--- src/rtl/uart_pkg.sv ---
// Shared types and defaults for the UART receive path.
package uart_pkg;
  typedef logic [7:0] byte_t;
  localparam int DefaultFifoDepth = 8;
endpackage

--- src/rtl/sync_fifo.sv ---
// Show-ahead synchronous FIFO with extended pointers and synchronous flush.
module sync_fifo #(
  parameter int Width = 8,
  parameter int Depth = 8
) (
  input  logic                     clk,
  input  logic                     nReset,
  input  logic                     flush,
  input  logic                     push,
  input  logic                     pop,
  input  logic [Width-1:0]         wrData,
  output logic [Width-1:0]         rdData,
  output logic                     valid,
  output logic                     full,
  output logic [$clog2(Depth):0]   count
);
  localparam int AW = $clog2(Depth);
  localparam logic [AW:0] PtrOne = 1;

  logic [AW:0]      wrPtr;
  logic [AW:0]      rdPtr;
  logic [Width-1:0] mem [Depth];

  // The extra pointer MSB separates full (MSBs differ) from empty (equal).
  assign valid  = (wrPtr != rdPtr);
  assign full   = (wrPtr[AW] != rdPtr[AW]) && (wrPtr[AW-1:0] == rdPtr[AW-1:0]);
  assign count  = wrPtr - rdPtr;
  assign rdData = valid ? mem[rdPtr[AW-1:0]] : '0;

  always_ff @(posedge clk or negedge nReset) begin
    if (!nReset) begin
      wrPtr <= '0;
      rdPtr <= '0;
    end else if (flush) begin
      wrPtr <= '0;
      rdPtr <= '0;
    end else begin
      if (push) wrPtr <= wrPtr + PtrOne;
      if (pop && valid) rdPtr <= rdPtr + PtrOne;
    end
  end

  always_ff @(posedge clk) begin
    if (push && !flush) mem[wrPtr[AW-1:0]] <= wrData;
  end
endmodule

--- src/rtl/uart_rx_fifo.sv ---
// Receive-side byte buffer: frame capture, FIFO, overrun flag and error counter.
module uart_rx_fifo
  import uart_pkg::*;
#(
  parameter int Depth    = DefaultFifoDepth,
  parameter int ErrWidth = 8
) (
  input  logic                   clk,
  input  logic                   nReset,
  input  logic [7:0]             rxData,
  input  logic                   rxDone,
  input  logic                   rxErr,
  output logic [7:0]             data,
  output logic                   valid,
  input  logic                   ready,
  output logic [$clog2(Depth):0] count,
  output logic                   overrun,
  output logic [ErrWidth-1:0]    errCount,
  input  logic                   clearErr,
  input  logic                   flush
);
  localparam logic [ErrWidth-1:0] ErrOne = 1;

  logic  pending;
  logic  full;
  logic  push;
  logic  pop;
  byte_t headByte;

  function automatic logic [ErrWidth-1:0] satInc(input logic [ErrWidth-1:0] v);
    return (&v) ? v : v + ErrOne;
  endfunction

  // rxData settles the cycle after rxDone, so the write waits one cycle.
  assign pop  = valid && ready;
  assign push = pending && (!full || pop);
  assign data = headByte;

  always_ff @(posedge clk or negedge nReset) begin
    if (!nReset) begin
      pending  <= 1'b0;
      overrun  <= 1'b0;
      errCount <= '0;
    end else begin
      pending <= rxDone;
      if (pending && full && !pop) overrun <= 1'b1;
      else if (clearErr)           overrun <= 1'b0;
      if (rxErr)         errCount <= clearErr ? ErrOne : satInc(errCount);
      else if (clearErr) errCount <= '0;
    end
  end

  sync_fifo #(.Width(8), .Depth(Depth)) uFifo (
    .clk    (clk),
    .nReset (nReset),
    .flush  (flush),
    .push   (push),
    .pop    (pop),
    .wrData (rxData),
    .rdData (headByte),
    .valid  (valid),
    .full   (full),
    .count  (count)
  );
endmodule
--- config.mk ---
export PLATFORM = asap7
export DESIGN_NAME = uart_rx_fifo
export DESIGN_NICKNAME = d
export VERILOG_FILES = /design/src/rtl/uart_pkg.sv /design/src/rtl/sync_fifo.sv /design/src/rtl/uart_rx_fifo.sv
export SDC_FILE = /design/constraint.sdc
export NUM_CORES = 1
export LEC_CHECK = 0
export BUFFER_PORTS_ARGS = -buffer_cell BUFx2_ASAP7_75t_R
export CORE_AREA = 1 1 17.4 17.6
export CORNER = BC
export CTS_BUF_LIST = BUFx16f_ASAP7_75t_R
export DETAILED_ROUTE_END_ITERATION = 10
export DIE_AREA = 0 0 18.4 18.6
export PLACE_DENSITY = 0.51
export SKIP_LAST_GASP = 1
export SYNTH_ARGS = -nofsm -noshare
export SYNTH_HDL_FRONTEND = slang
export SYNTH_SLANG_ARGS = --single-unit
--- constraint.sdc ---
# times in ps, capacitances in fF
create_clock -name clk -period 315 [get_ports clk]
set_input_delay 63 -clock clk [delete_from_list [all_inputs] [get_ports clk]]
set_output_delay 63 -clock clk [all_outputs]
set_load 1 [all_outputs]
==> metrics.md, run 1 <==
| Metric | Value |
|---|---|
| Vias per cell | `6.602` |
| Vias in the first global route | `a little over 4k` |
| Reg2Reg Depth | `5` |
| Post-CTS Hold Buffers | `0` |
| Crit end category | `output pin` |
| CTS root buf | `BUFx16f` |
| Yosys Warn Count | `1` |
| Total Power | `1.306 mW` |
| Total CTS buffers | `9` |
| Hpwl dp | `around 1000 um` |
| M3 WL | `678 um` |
| Longest Clk Path Bufs | `2` |
| Detailed-route via count | `4397` |
| Worst endpoint required time | `252 ps` |
| Core ar. | `269.5 um^2` |
| Worst-path clk slew | `10 ps` |
| Slew Limit Fails | `0` |
| Total track usage | `under 10%` |
| Reg2reg start | `uFifo.wrPtr[0]` |
| Die area | `342.2 um^2` |
| Ranking of synthesized cells by area | `DFFHQNx1, OR3x1, OA21x2, DFFASRHQNx1, OA211x2` |
| Port Buffers | `36` |
| Synth cell count leaders | `INVx1, OR3x1, OA21x2, DFFHQNx1` |
| CTS sink cnt | `82` |
| Post-synthesis register bit count | `82` |
| Asr flop ratio synth | `21.95%` |
| # Max-Cap Violations | `0` |
| Most common cell in the netlist | `INVx1` |
| Hold path start | `rxDone` |
| Num ports | `37` |
| Routed Antenna Nets | `0` |
| Global-route wire length before repair | `between 2000 and 2500 um` |
| Yosys cell types | `34` |
| Min Tclk post-route | `299.3 ps` |
| Seq/Total Area, Yosys | `40.34%` |
| DRC violations left | `0` |
| Ant. Diodes | `0` |
| Horiz. Die Dim | `18.40 um` |
| Final setup violation count | `0` |
| Max Freq | `3.341 GHz` |
| Number of setup buffers added after CTS | `0` |
| Hold Path Depth | `1` |
| M2 wire length | `580 um` |
| Rel. slew slack | `a little under three quarters` |
| Unrepaired setup endpoints after global routing | `false` |
| Worst vdd ir | `5227 uV` |
| Global route total overflow | `0` |
| Post-Syn Area per Cell | `0.1236 um^2` |
| Hold WS | `24.53 ps` |
| Drt wl/cell | `2.075 um` |
| Routed length on M4 | `about 97 um` |
| GP Congestion | `0.5471` |
| Share of post-route cells with drive strength above 1 | `about a third` |
| Yosys top cell by area | `DFFHQNx1` |
| Crit share post-route | `95.03%` |
| Lkg Pwr | `42.04 nW` |
| CP Max Fanout | `15` |
| Tightest Pin Transition | `92.73 ps` |
| Worst min-delay path category | `input pin to flip-flop` |
| Path type of the worst setup path | `flip-flop to output pin` |
| RR Endpoint | `uFifo.mem[1][1]` |
| Cell area power density | `18180 mW/mm^2` |
| Status | `completed` |
| Reg2Reg Setup Slack | `between 50 and 60 ps` |
| Arr. time, crit path | `236 ps` |
| Share of the synthesized area in the top cell type | `29.54%` |
| Resized Gates After CTS | `0` |
| Post-Route WL | `between 1000 and 1500 um` |
| Final Hold Fails | `0` |
| CTS tree | `built` |
| Clk Latency, worst-skew pair | `~38 ps` |
| Main flop type after synthesis | `DFFHQNx1` |
| Drt first pass iters | `4` |
| Synthesized instance count | `511` |
| Largest net degree at the start of global routing | `66` |
| Final Instance Count excl. Fillers | `666` |
| Iter 0 DRT Violations | `120` |
| Row count | `61` |
| Worst hold path endpoint | `pending` |
| Syn-to-layout area delta | `13.71%` |
| Setup TNS | `0 ps` |
| NumNets Final | `556` |
| H-tree depth | `3` |
| Die Ht | `about 19 um` |
| Placed cell area | `67.81 um^2` |
| Cells after DPL | `650` |
| Final Cell Area | `71.84 um^2` |
| Skew final | `2.799 ps` |
| Initial core utilization | `between 20% and 30%` |
| Post-synthesis cell area | `63.18 um^2` |
| Crit start category | `flip-flop` |
worst max-delay path by stage:
stage | start | to | slack, ps | depth (start not counted)
after floorplan | uFifo.rdPtr[0] | count[3] | 54 | 7
after global placement | uFifo.wrPtr[0] | uFifo.mem[1][1] | 58 | 5
after detailed placement | uFifo.wrPtr[0] | uFifo.mem[1][0] | 57 | 5
after CTS | uFifo.wrPtr[0] | data[3] | 14 | 5
after global routing | uFifo.wrPtr[0] | data[3] | 6 | 5
final | uFifo.wrPtr[0] | data[3] | 16 | 5
cells by family (layout without fill, tap and decap cells):
family | count (synthesis) | in the layout | share of synthesized area, %
flops | 82 | 82 | 40.34
fa+ha+maj | 2 | 2 | 0.6462
compound gates | 120 | 120 | 20.61
xor+xnor | 7 | 7 | 1.800
other cells | 1 | 18 | 0.06924
buf+inv | 130 | 146 | 11.42
simple gates | 169 | 169 | 25.11
metrics by stage:
step | util [%] | setup WS (ps)
CTS | 26.66 | 13.53
floorplan | - | 54.43
global placement | 25.16 | 57.79
detailed placement | 25.16 | 56.52
finish | 26.66 | 15.65
global route | 26.66 | 6.383
cell usage in the layout (no fill, tap or decap), types with 4 or more instances in the layout:
| master | synthesis | routed |
|---|---|---|
| OA21x2 | 67 | 67 |
| INVx1 | 86 | 87 |
| BUFx16f | 0 | 11 |
| OA211x2 | 37 | 37 |
| NAND2x1 | 37 | 37 |
| OR5x1 | 5 | 5 |
| BUFx2 | 35 | 36 |
| DFFASRHQNx1 | 18 | 18 |
| TIEHIx1 | 1 | 18 |
| AND3x1 | 16 | 16 |
| OR3x1 | 84 | 84 |
| AO21x1 | 7 | 7 |
| OR4x1 | 5 | 5 |
| OAI21x1 | 4 | 4 |
| NOR2x1 | 5 | 5 |
| NOR2x2 | 8 | 8 |
| DFFHQNx1 | 64 | 64 |
critical path, cell delays in order (launching register included):
cell	delay [ps]
DFFASRHQNx1	70
XNOR2x2	32
INVx2	6
OR4x2	50
AND3x1	21
BUFx2	16
per-layer routing:
layer	up-vias	track usage (%)	part of all wire, %
M5	0	1.384	1.8
M1	1732	-	-
M7	-	0	0
M3	188	9.819	49
M2	2454	11.54	42
M6	0	0	0
M4	23	1.716	7.0
registers in the layout (all words and copies together), names as in the netlist:
register	count
uFifo.mem	64
errCount	8
pending	1
uFifo.wrPtr	4
overrun	1
uFifo.rdPtr	4
report_power, final:
part           switching (mW)  leakage (nW)  total (mW)  internal, mW
logic                   0.132          26.5       0.295         0.163
clock network           0.191          3.98       0.519         0.328
registers              0.0377          11.5       0.492         0.454
layout make-up:
type                    count  area [um^2]
fillers                  1201        197.6
multi-input cells         298        30.43
well taps                 122        3.558
clock inverters             5       0.4957
flip-flops and latches     82        25.49
inverters                  88        3.878
clock buffers              11        3.528
tie cells                  18       0.7873
repair buffers             42        3.674
No activity file was read; power rests on OpenSTA's default activity.
==> run 2: changes to the inputs <==
--- a/config.mk
+++ b/config.mk
@@ -5,13 +5,13 @@
 export SDC_FILE = /design/constraint.sdc
 export NUM_CORES = 1
 export LEC_CHECK = 0
-export BUFFER_PORTS_ARGS = -buffer_cell BUFx2_ASAP7_75t_R
 export CORE_AREA = 1 1 17.4 17.6
 export CORNER = BC
 export CTS_BUF_LIST = BUFx16f_ASAP7_75t_R
 export DETAILED_ROUTE_END_ITERATION = 10
 export DIE_AREA = 0 0 18.4 18.6
-export PLACE_DENSITY = 0.51
+export DONT_BUFFER_PORTS = 1
+export PLACE_DENSITY = 0.49
 export SKIP_LAST_GASP = 1
 export SYNTH_ARGS = -nofsm -noshare
 export SYNTH_HDL_FRONTEND = slang
==> metrics.md, run 2 (synthesized netlist as in run 1, its figures left out) <==
| Metric | Value |
|---|---|
| Status | `completed` |
| Reg2reg start | `uFifo.wrPtr[2]` |
| # Max-Cap Violations | `0 (unchanged)` |
| Path type of the worst setup path | `flip-flop to output pin` |
| Share of post-route cells with drive strength above 1 | `29.33% (-4.5 points)` |
| Port Buffers | `0 (-100%)` |
| Lkg Pwr | `39.34 nW (-6.4%)` |
| WP buf/inv | `1 (-1)` |
| Vias per cell | `6.900 (+4.5%)` |
| CP Max Fanout | `11 (-4)` |
| Die Ht | `18.60 um (unchanged)` |
| Critical Path Max Stage Delay | `73 ps (+3 ps)` |
| Worst vdd ir | `5524 uV (+5.7%)` |
| Tightest Pin Transition | `87.16 ps (-5.578 ps)` |
| Worst path top cell family by delay | `flip-flops` |
| Hold WS | `5.163 ps (-19.36 ps)` |
| Arr. time, crit path | `228 ps (-9 ps)` |
| Die area | `342.2 um^2 (unchanged)` |
| Reg2Reg Depth | `5 (unchanged)` |
| Longest Clk Path Bufs | `2 (unchanged)` |
| Resized Gates After CTS | `0 (unchanged)` |
| Reg2Reg Setup Slack | `67 ps (+15 ps)` |
| Row count | `61 (unchanged)` |
| Setup ws final | `24.34 ps (+8.688 ps)` |
| Ant. Diodes | `0 (unchanged)` |
| Drt first pass iters | `4 (unchanged)` |
| CTS root buf | `BUFx16f` |
| Critical-path cell list | `INVx1, FAx1, XNOR2x2` |
| Crit start category | `flip-flop` |
| Final core utilization | `25.65% (-1.0 points)` |
| Clk Latency, worst-skew pair | `39 ps (about the same)` |
| CP max-delay cell | `DFFASRHQNx1` |
| Rel. slew slack | `72.76% (+1.7 points)` |
| Post-Route WL | `1419 um (+2.7%)` |
| # fillers | `1205 (+0.33%)` |
| Post-CTS Hold Buffers | `0 (unchanged)` |
| Horiz. Die Dim | `18.40 um (unchanged)` |
| Setup TNS | `0 ps (unchanged)` |
| Crit share post-route | `92.27% (-2.8 points)` |
| GP Congestion | `0.5506 (+0.64%)` |
| Routed Antenna Nets | `0 (unchanged)` |
| Hpwl dp | `1044 um (+5.9%)` |
| Total track usage | `5.090% (+0.088 points)` |
| Iter 0 DRT Violations | `113 (-5.8%)` |
| Slew Limit Fails | `0 (unchanged)` |
| H-tree depth | `3 (unchanged)` |
| Cell area power density | `18210 mW/mm^2 (+0.16%)` |
| Detailed-route via count | `4347 (-1.1%)` |
| Drt wl/cell | `2.252 um (+8.5%)` |
| Number of setup buffers added after CTS | `0 (unchanged)` |
| Final setup violation count | `0 (unchanged)` |
| DRC violations left | `0 (unchanged)` |
| Largest register FFs | `64 (unchanged)` |
| CTS sink cnt | `82 (unchanged)` |
| Most frequent cells in the layout | `INVx1, OR3x1, OA21x2` |
| Global-route wire length before repair | `2166 um (+0.70%)` |
| Worst min-delay path category | `input pin to asynchronous set/reset pin` |
| Worst-path clk slew | `10 ps (about the same)` |
| Total CTS buffers | `9 (unchanged)` |
| Crit end category | `output pin` |
| Setup WS pre-CTS | `63.41 ps (+6.891 ps)` |
| Core ar. | `269.5 um^2 (unchanged)` |
| Vias in the first global route | `3841 (-6.2%)` |
| CTS tree | `built` |
| Min Tclk post-route | `290.7 ps (-8.688 ps)` |
| Max Freq | `3.440 GHz (+3.0%)` |
| Most common cell after layout, fill and taps aside | `INVx1` |
| Final Hold Fails | `0 (unchanged)` |
| Skew final | `2.913 ps (+0.1139 ps)` |
| Worst endpoint required time | `252 ps (about the same)` |
| Num ports | `37 (unchanged)` |
| Syn-to-layout area delta | `9.416%` |
| RR Endpoint | `uFifo.mem[1][3]` |
| Initial core utilization | `23.44% (unchanged)` |
| Global route total overflow | `0 (unchanged)` |
| NumNets Final | `520 (-6.5%)` |
| Largest net degree at the start of global routing | `57 (-14%)` |
| Unrepaired setup endpoints after global routing | `false` |
## run 2: worst max path at each step
stage,from,end,slack [ps],cells past startpoint
finish,uFifo.rdPtr[2],count[3],24,3
global route,uFifo.rdPtr[2],count[3],15,3
CTS,uFifo.rdPtr[2],count[3],23,3
detailed placement,uFifo.wrPtr[2],uFifo.mem[0][1],63,5
global placement,uFifo.wrPtr[2],uFifo.mem[0][5],65,5
floorplan,uFifo.rdPtr[0],count[3],54,7
## run 2: routing by layer
| metal | vias up | track usage, % | wire, um |
|---|---|---|---|
| M1 | 1661 | - | - |
| M5 | 0 | 1.183 | 24 |
| M6 | 0 | 0 | 0 |
| M2 | 2443 | 12.36 | 617 |
| M7 | - | 0 | 0 |
| M3 | 226 | 9.101 | 634 |
| M4 | 17 | 2.438 | 142 |
## run 2: power by group
part / switching [mW] / total, mW / internal (mW)
Clock: 0.197 / 0.502 / 0.304
Combinational: 0.124 / 0.265 / 0.141
Sequential: 0.0383 / 0.492 / 0.454
## run 2: cell type report
class	instances	area [um^2]	share of cell area, %
repair buffers	6	0.6998	1.012
multi-input cells	298	30.43	44.02
flip-flops and latches	82	25.49	36.87
clock buffers	10	3.208	4.640
well taps	122	3.558	5.147
tie cells	18	0.7873	1.139
inverters	88	3.878	5.611
clock inverters	6	1.079	1.561
## run 2: through the flow
step / power [mW] / instance area, um^2 / std cells
after detailed placement: 0.7652 / 64.84 / 614
final: 1.259 / 69.12 / 630
after global placement: 0.7663 / 64.84 / 614
after floorplan: 0.7429 / 63.92 / 528
after CTS: 1.265 / 69.12 / 630
after global routing: 1.293 / 69.12 / 630
==> run 3: changes to the inputs <==
--- a/config.mk
+++ b/config.mk
@@ -5,14 +5,16 @@
 export SDC_FILE = /design/constraint.sdc
 export NUM_CORES = 1
 export LEC_CHECK = 0
-export CORE_AREA = 1 1 17.4 17.6
+export CORE_AREA = 1 1 17.1 17.3
 export CORNER = BC
 export CTS_BUF_LIST = BUFx16f_ASAP7_75t_R
 export DETAILED_ROUTE_END_ITERATION = 10
-export DIE_AREA = 0 0 18.4 18.6
+export DIE_AREA = 0 0 18.1 18.3
 export DONT_BUFFER_PORTS = 1
 export PLACE_DENSITY = 0.49
 export SKIP_LAST_GASP = 1
 export SYNTH_ARGS = -nofsm -noshare
 export SYNTH_HDL_FRONTEND = slang
+export SYNTH_HIERARCHICAL = 1
+export SYNTH_MINIMUM_KEEP_SIZE = 0
 export SYNTH_SLANG_ARGS = --single-unit
==> metrics.md, run 3 <==
| Metric | Value |
|---|---|
| Largest register FFs | `64 (unchanged)` |
| CTS sink cnt | `82 (unchanged)` |
| Final core utilization | `25.94% (+0.29 points)` |
| Skew final | `2.990 ps (+0.07791 ps)` |
| Ant. Diodes | `0 (unchanged)` |
| Crit end category | `output pin` |
| Iter 0 DRT Violations | `84 (-26%)` |
| Post-Route WL | `1263 um (-11%)` |
| Crit start category | `flip-flop` |
| Drt first pass iters | `3 (-1)` |
| Final setup violation count | `0 (unchanged)` |
| Most frequent cells in the layout | `NAND2x1, OA21x2, DFFHQNx1` |
| Row count | `60 (-1.6%)` |
| Final Instance Count excl. Fillers | `609 (-3.3%)` |
| DRC violations left | `0 (unchanged)` |
| Total Power | `1.209 mW (-4.0%)` |
| CP max-delay cell | `DFFASRHQNx1` |
| Ranking of synthesized cells by area | `DFFHQNx1, NAND2x1, OA21x2, DFFASRHQNx1, OA211x2` |
| Horiz. Die Dim | `18.10 um (-1.6%)` |
| Asr flop ratio synth | `21.95% (unchanged)` |
| GP Congestion | `0.5318 (-3.4%)` |
| Yosys cell types | `35 (+2.9%)` |
| Die area | `331.2 um^2 (-3.2%)` |
| Yosys Warn Count | `33 (+32)` |
| Drt wl/cell | `2.074 um (-7.9%)` |
| Max Freq | `3.256 GHz (-5.4%)` |
| Main flop type after synthesis | `DFFHQNx1` |
| Post-CTS Hold Buffers | `0 (unchanged)` |
| Total track usage | `4.745% (-0.35 points)` |
| Cell area power density | `17940 mW/mm^2 (-1.5%)` |
| WP buf/inv | `1 (unchanged)` |
| CTS tree | `built` |
| Most common cell after layout, fill and taps aside | `NAND2x1` |
| Share of the synthesized area in the top cell type | `30.48% (+0.94 points)` |
| Critical-path cell list | `BUFx6f, NAND2x1, OA211x2, OR3x1, AND3x1` |
| Tightest Pin Transition | `156.7 ps (+69.57 ps)` |
| Synthesized instance count | `477 (-6.7%)` |
| Vias per cell | `6.583 (-4.6%)` |
| Clk Latency, worst-skew pair | `38 ps (about the same)` |
| Post-Syn Area per Cell | `0.1284 um^2 (+3.8%)` |
| Largest net degree at the start of global routing | `69 (+21%)` |
| Synth cell count leaders | `NAND2x1, OA21x2, DFFHQNx1, INVx1, OA211x2` |
| Min Tclk post-route | `307.1 ps (+16.46 ps)` |
| Core ar. | `259.8 um^2 (-3.6%)` |
| Num ports | `37 (unchanged)` |
| Number of setup buffers added after CTS | `0 (unchanged)` |
| Detailed-route via count | `4009 (-7.8%)` |
| Routed Antenna Nets | `0 (unchanged)` |
| Final Hold Fails | `0 (unchanged)` |
| Worst path top cell family by delay | `simple AND/OR/NAND/NOR gates` |
| Slew Limit Fails | `0 (unchanged)` |
| CP Max Fanout | `68 (+57)` |
| # Max-Cap Violations | `0 (unchanged)` |
| Worst vdd ir | `4958 uV (-10%)` |
| H-tree depth | `3 (unchanged)` |
| Unrepaired setup endpoints after global routing | `false` |
| Hold WS | `6.655 ps (+1.492 ps)` |
| Most common cell in the netlist | `NAND2x1` |
| Worst min-delay path category | `input pin to asynchronous set/reset pin` |
| Yosys top cell by area | `DFFHQNx1` |
| Die Ht | `18.30 um (-1.6%)` |
| Arr. time, crit path | `244 ps (+16 ps)` |
| Post-synthesis cell area | `61.24 um^2 (-3.1%)` |
| NumNets Final | `500 (-3.8%)` |
| Rel. slew slack | `51.02% (-22 points)` |
| Global route total overflow | `0 (unchanged)` |
| Initial core utilization | `23.57% (+0.13 points)` |
| Setup TNS | `0 ps (unchanged)` |
| Global-route wire length before repair | `1961 um (-9.5%)` |
| Longest Clk Path Bufs | `2 (unchanged)` |
| Vias in the first global route | `3622 (-5.7%)` |
| Critical Path Max Stage Delay | `49 ps (-25 ps)` |
| Post-synthesis register bit count | `82 (unchanged)` |
| Share of post-route cells with drive strength above 1 | `32.11% (+2.8 points)` |
| Crit share post-route | `97.50% (+5.2 points)` |
| Status | `completed` |
| Hpwl dp | `844.2 um (-19%)` |
| Syn-to-layout area delta | `10.05%` |
| Worst-path clk slew | `9 ps (about the same)` |
| Seq/Total Area, Yosys | `41.62% (+1.3 points)` |
| Cells after DPL | `593 (-3.4%)` |
| Port Buffers | `0 (unchanged)` |
| CTS root buf | `BUFx16f` |
| Lkg Pwr | `40.98 nW (+4.2%)` |
| Worst endpoint required time | `252 ps (about the same)` |
| Total CTS buffers | `9 (unchanged)` |
| Path type of the worst setup path | `flip-flop to output pin` |
==> run 3: changes by cell type in the layout (fill, tap and decap cells not counted), sizes merged, moves of 9 or more <==
cell and delta:
OR3 -60, NOR2 -9, INV -30, NAND2 +69, BUF +10
==> run 3: layout make-up <==
class | instances | area, um^2
Fill cell | 1123 | 192.4
Multi-Input combinational cell | 301 | 30.02
Sequential cell | 82 | 25.49
Tap cell | 120 | 3.499
Clock buffer | 10 | 3.208
Inverter | 56 | 2.493
Timing Repair Buffer | 16 | 1.516
Tie cell | 18 | 0.7873
Clock inverter | 6 | 0.3791
==> run 3: timing repair <==
item                                   in CTS  in global routing
setup endpoints to repair                   0                  8
resized for setup                           0                  1
endpoints found under the hold margin       0                  0
==> run 3: where the power goes <==
part           internal (mW)  total, mW  switching, mW
Sequential             0.450      0.497         0.0470
Clock                  0.295      0.468          0.173
Combinational          0.141      0.244          0.103
==> run 3: final timing paths <==
check	to	slack, ps	from	cells after the start
worst max-delay path	data[2]	8	uFifo/rdPtr[0]	5
worst min-delay path	pending	7	nReset	0
worst max register to register	uFifo/mem[6][3]	52	uFifo/rdPtr[3]	10
worst min register to register	errCount[7]	42	errCount[7]	1
max in group asynchronous	uFifo/rdPtr[1]	294	nReset	0
min in group clk	pending	13	rxDone	0
==> run 3: stage by stage <==
step,setup WS [ps],cell area [um^2]
after floorplan,23.27,61.94
after global placement,43.03,63.79
after detailed placement,43.36,63.79
after CTS,3.500,67.37
after global routing,1.479,67.39
final,7.874,67.39
==> run 3: kinds of logic (layout without fill, tap and decap cells) <==
logic type / Yosys count / after routing / share of synthesized area, %
AND/OR/NAND/NOR: 172 / 172 / 25.31
flip-flops: 82 / 82 / 41.62
AO/OA/AOI/OAI: 120 / 120 / 21.26
adder cells (fa/ha/maj): 1 / 1 / 0.3333
other: 2 / 18 / 0.1429
buffers and inverters: 92 / 88 / 9.214
XOR/XNOR: 8 / 8 / 2.119
==> run 3: worst reg2reg max path, stage delays in order (launching register included) <==
cell	delay [ps]
DFFASRHQNx1	52
XOR2x2	32
OR4x1	16
NAND2x1	12
AOI21x1	16
INVx1	12
BUFx3	20
OR5x1	34
BUFx3	27
NAND2x1	17
OA21x2	17
==> run 3: routing by layer <==
layer,global-route usage [%],vias to the layer above,routed length [um]
M5,0.8551,0,17
M1,-,1572,-
M2,11.66,2244,564
M3,8.359,178,568
M7,0,-,0
M6,0,0,0
M4,2.586,15,113
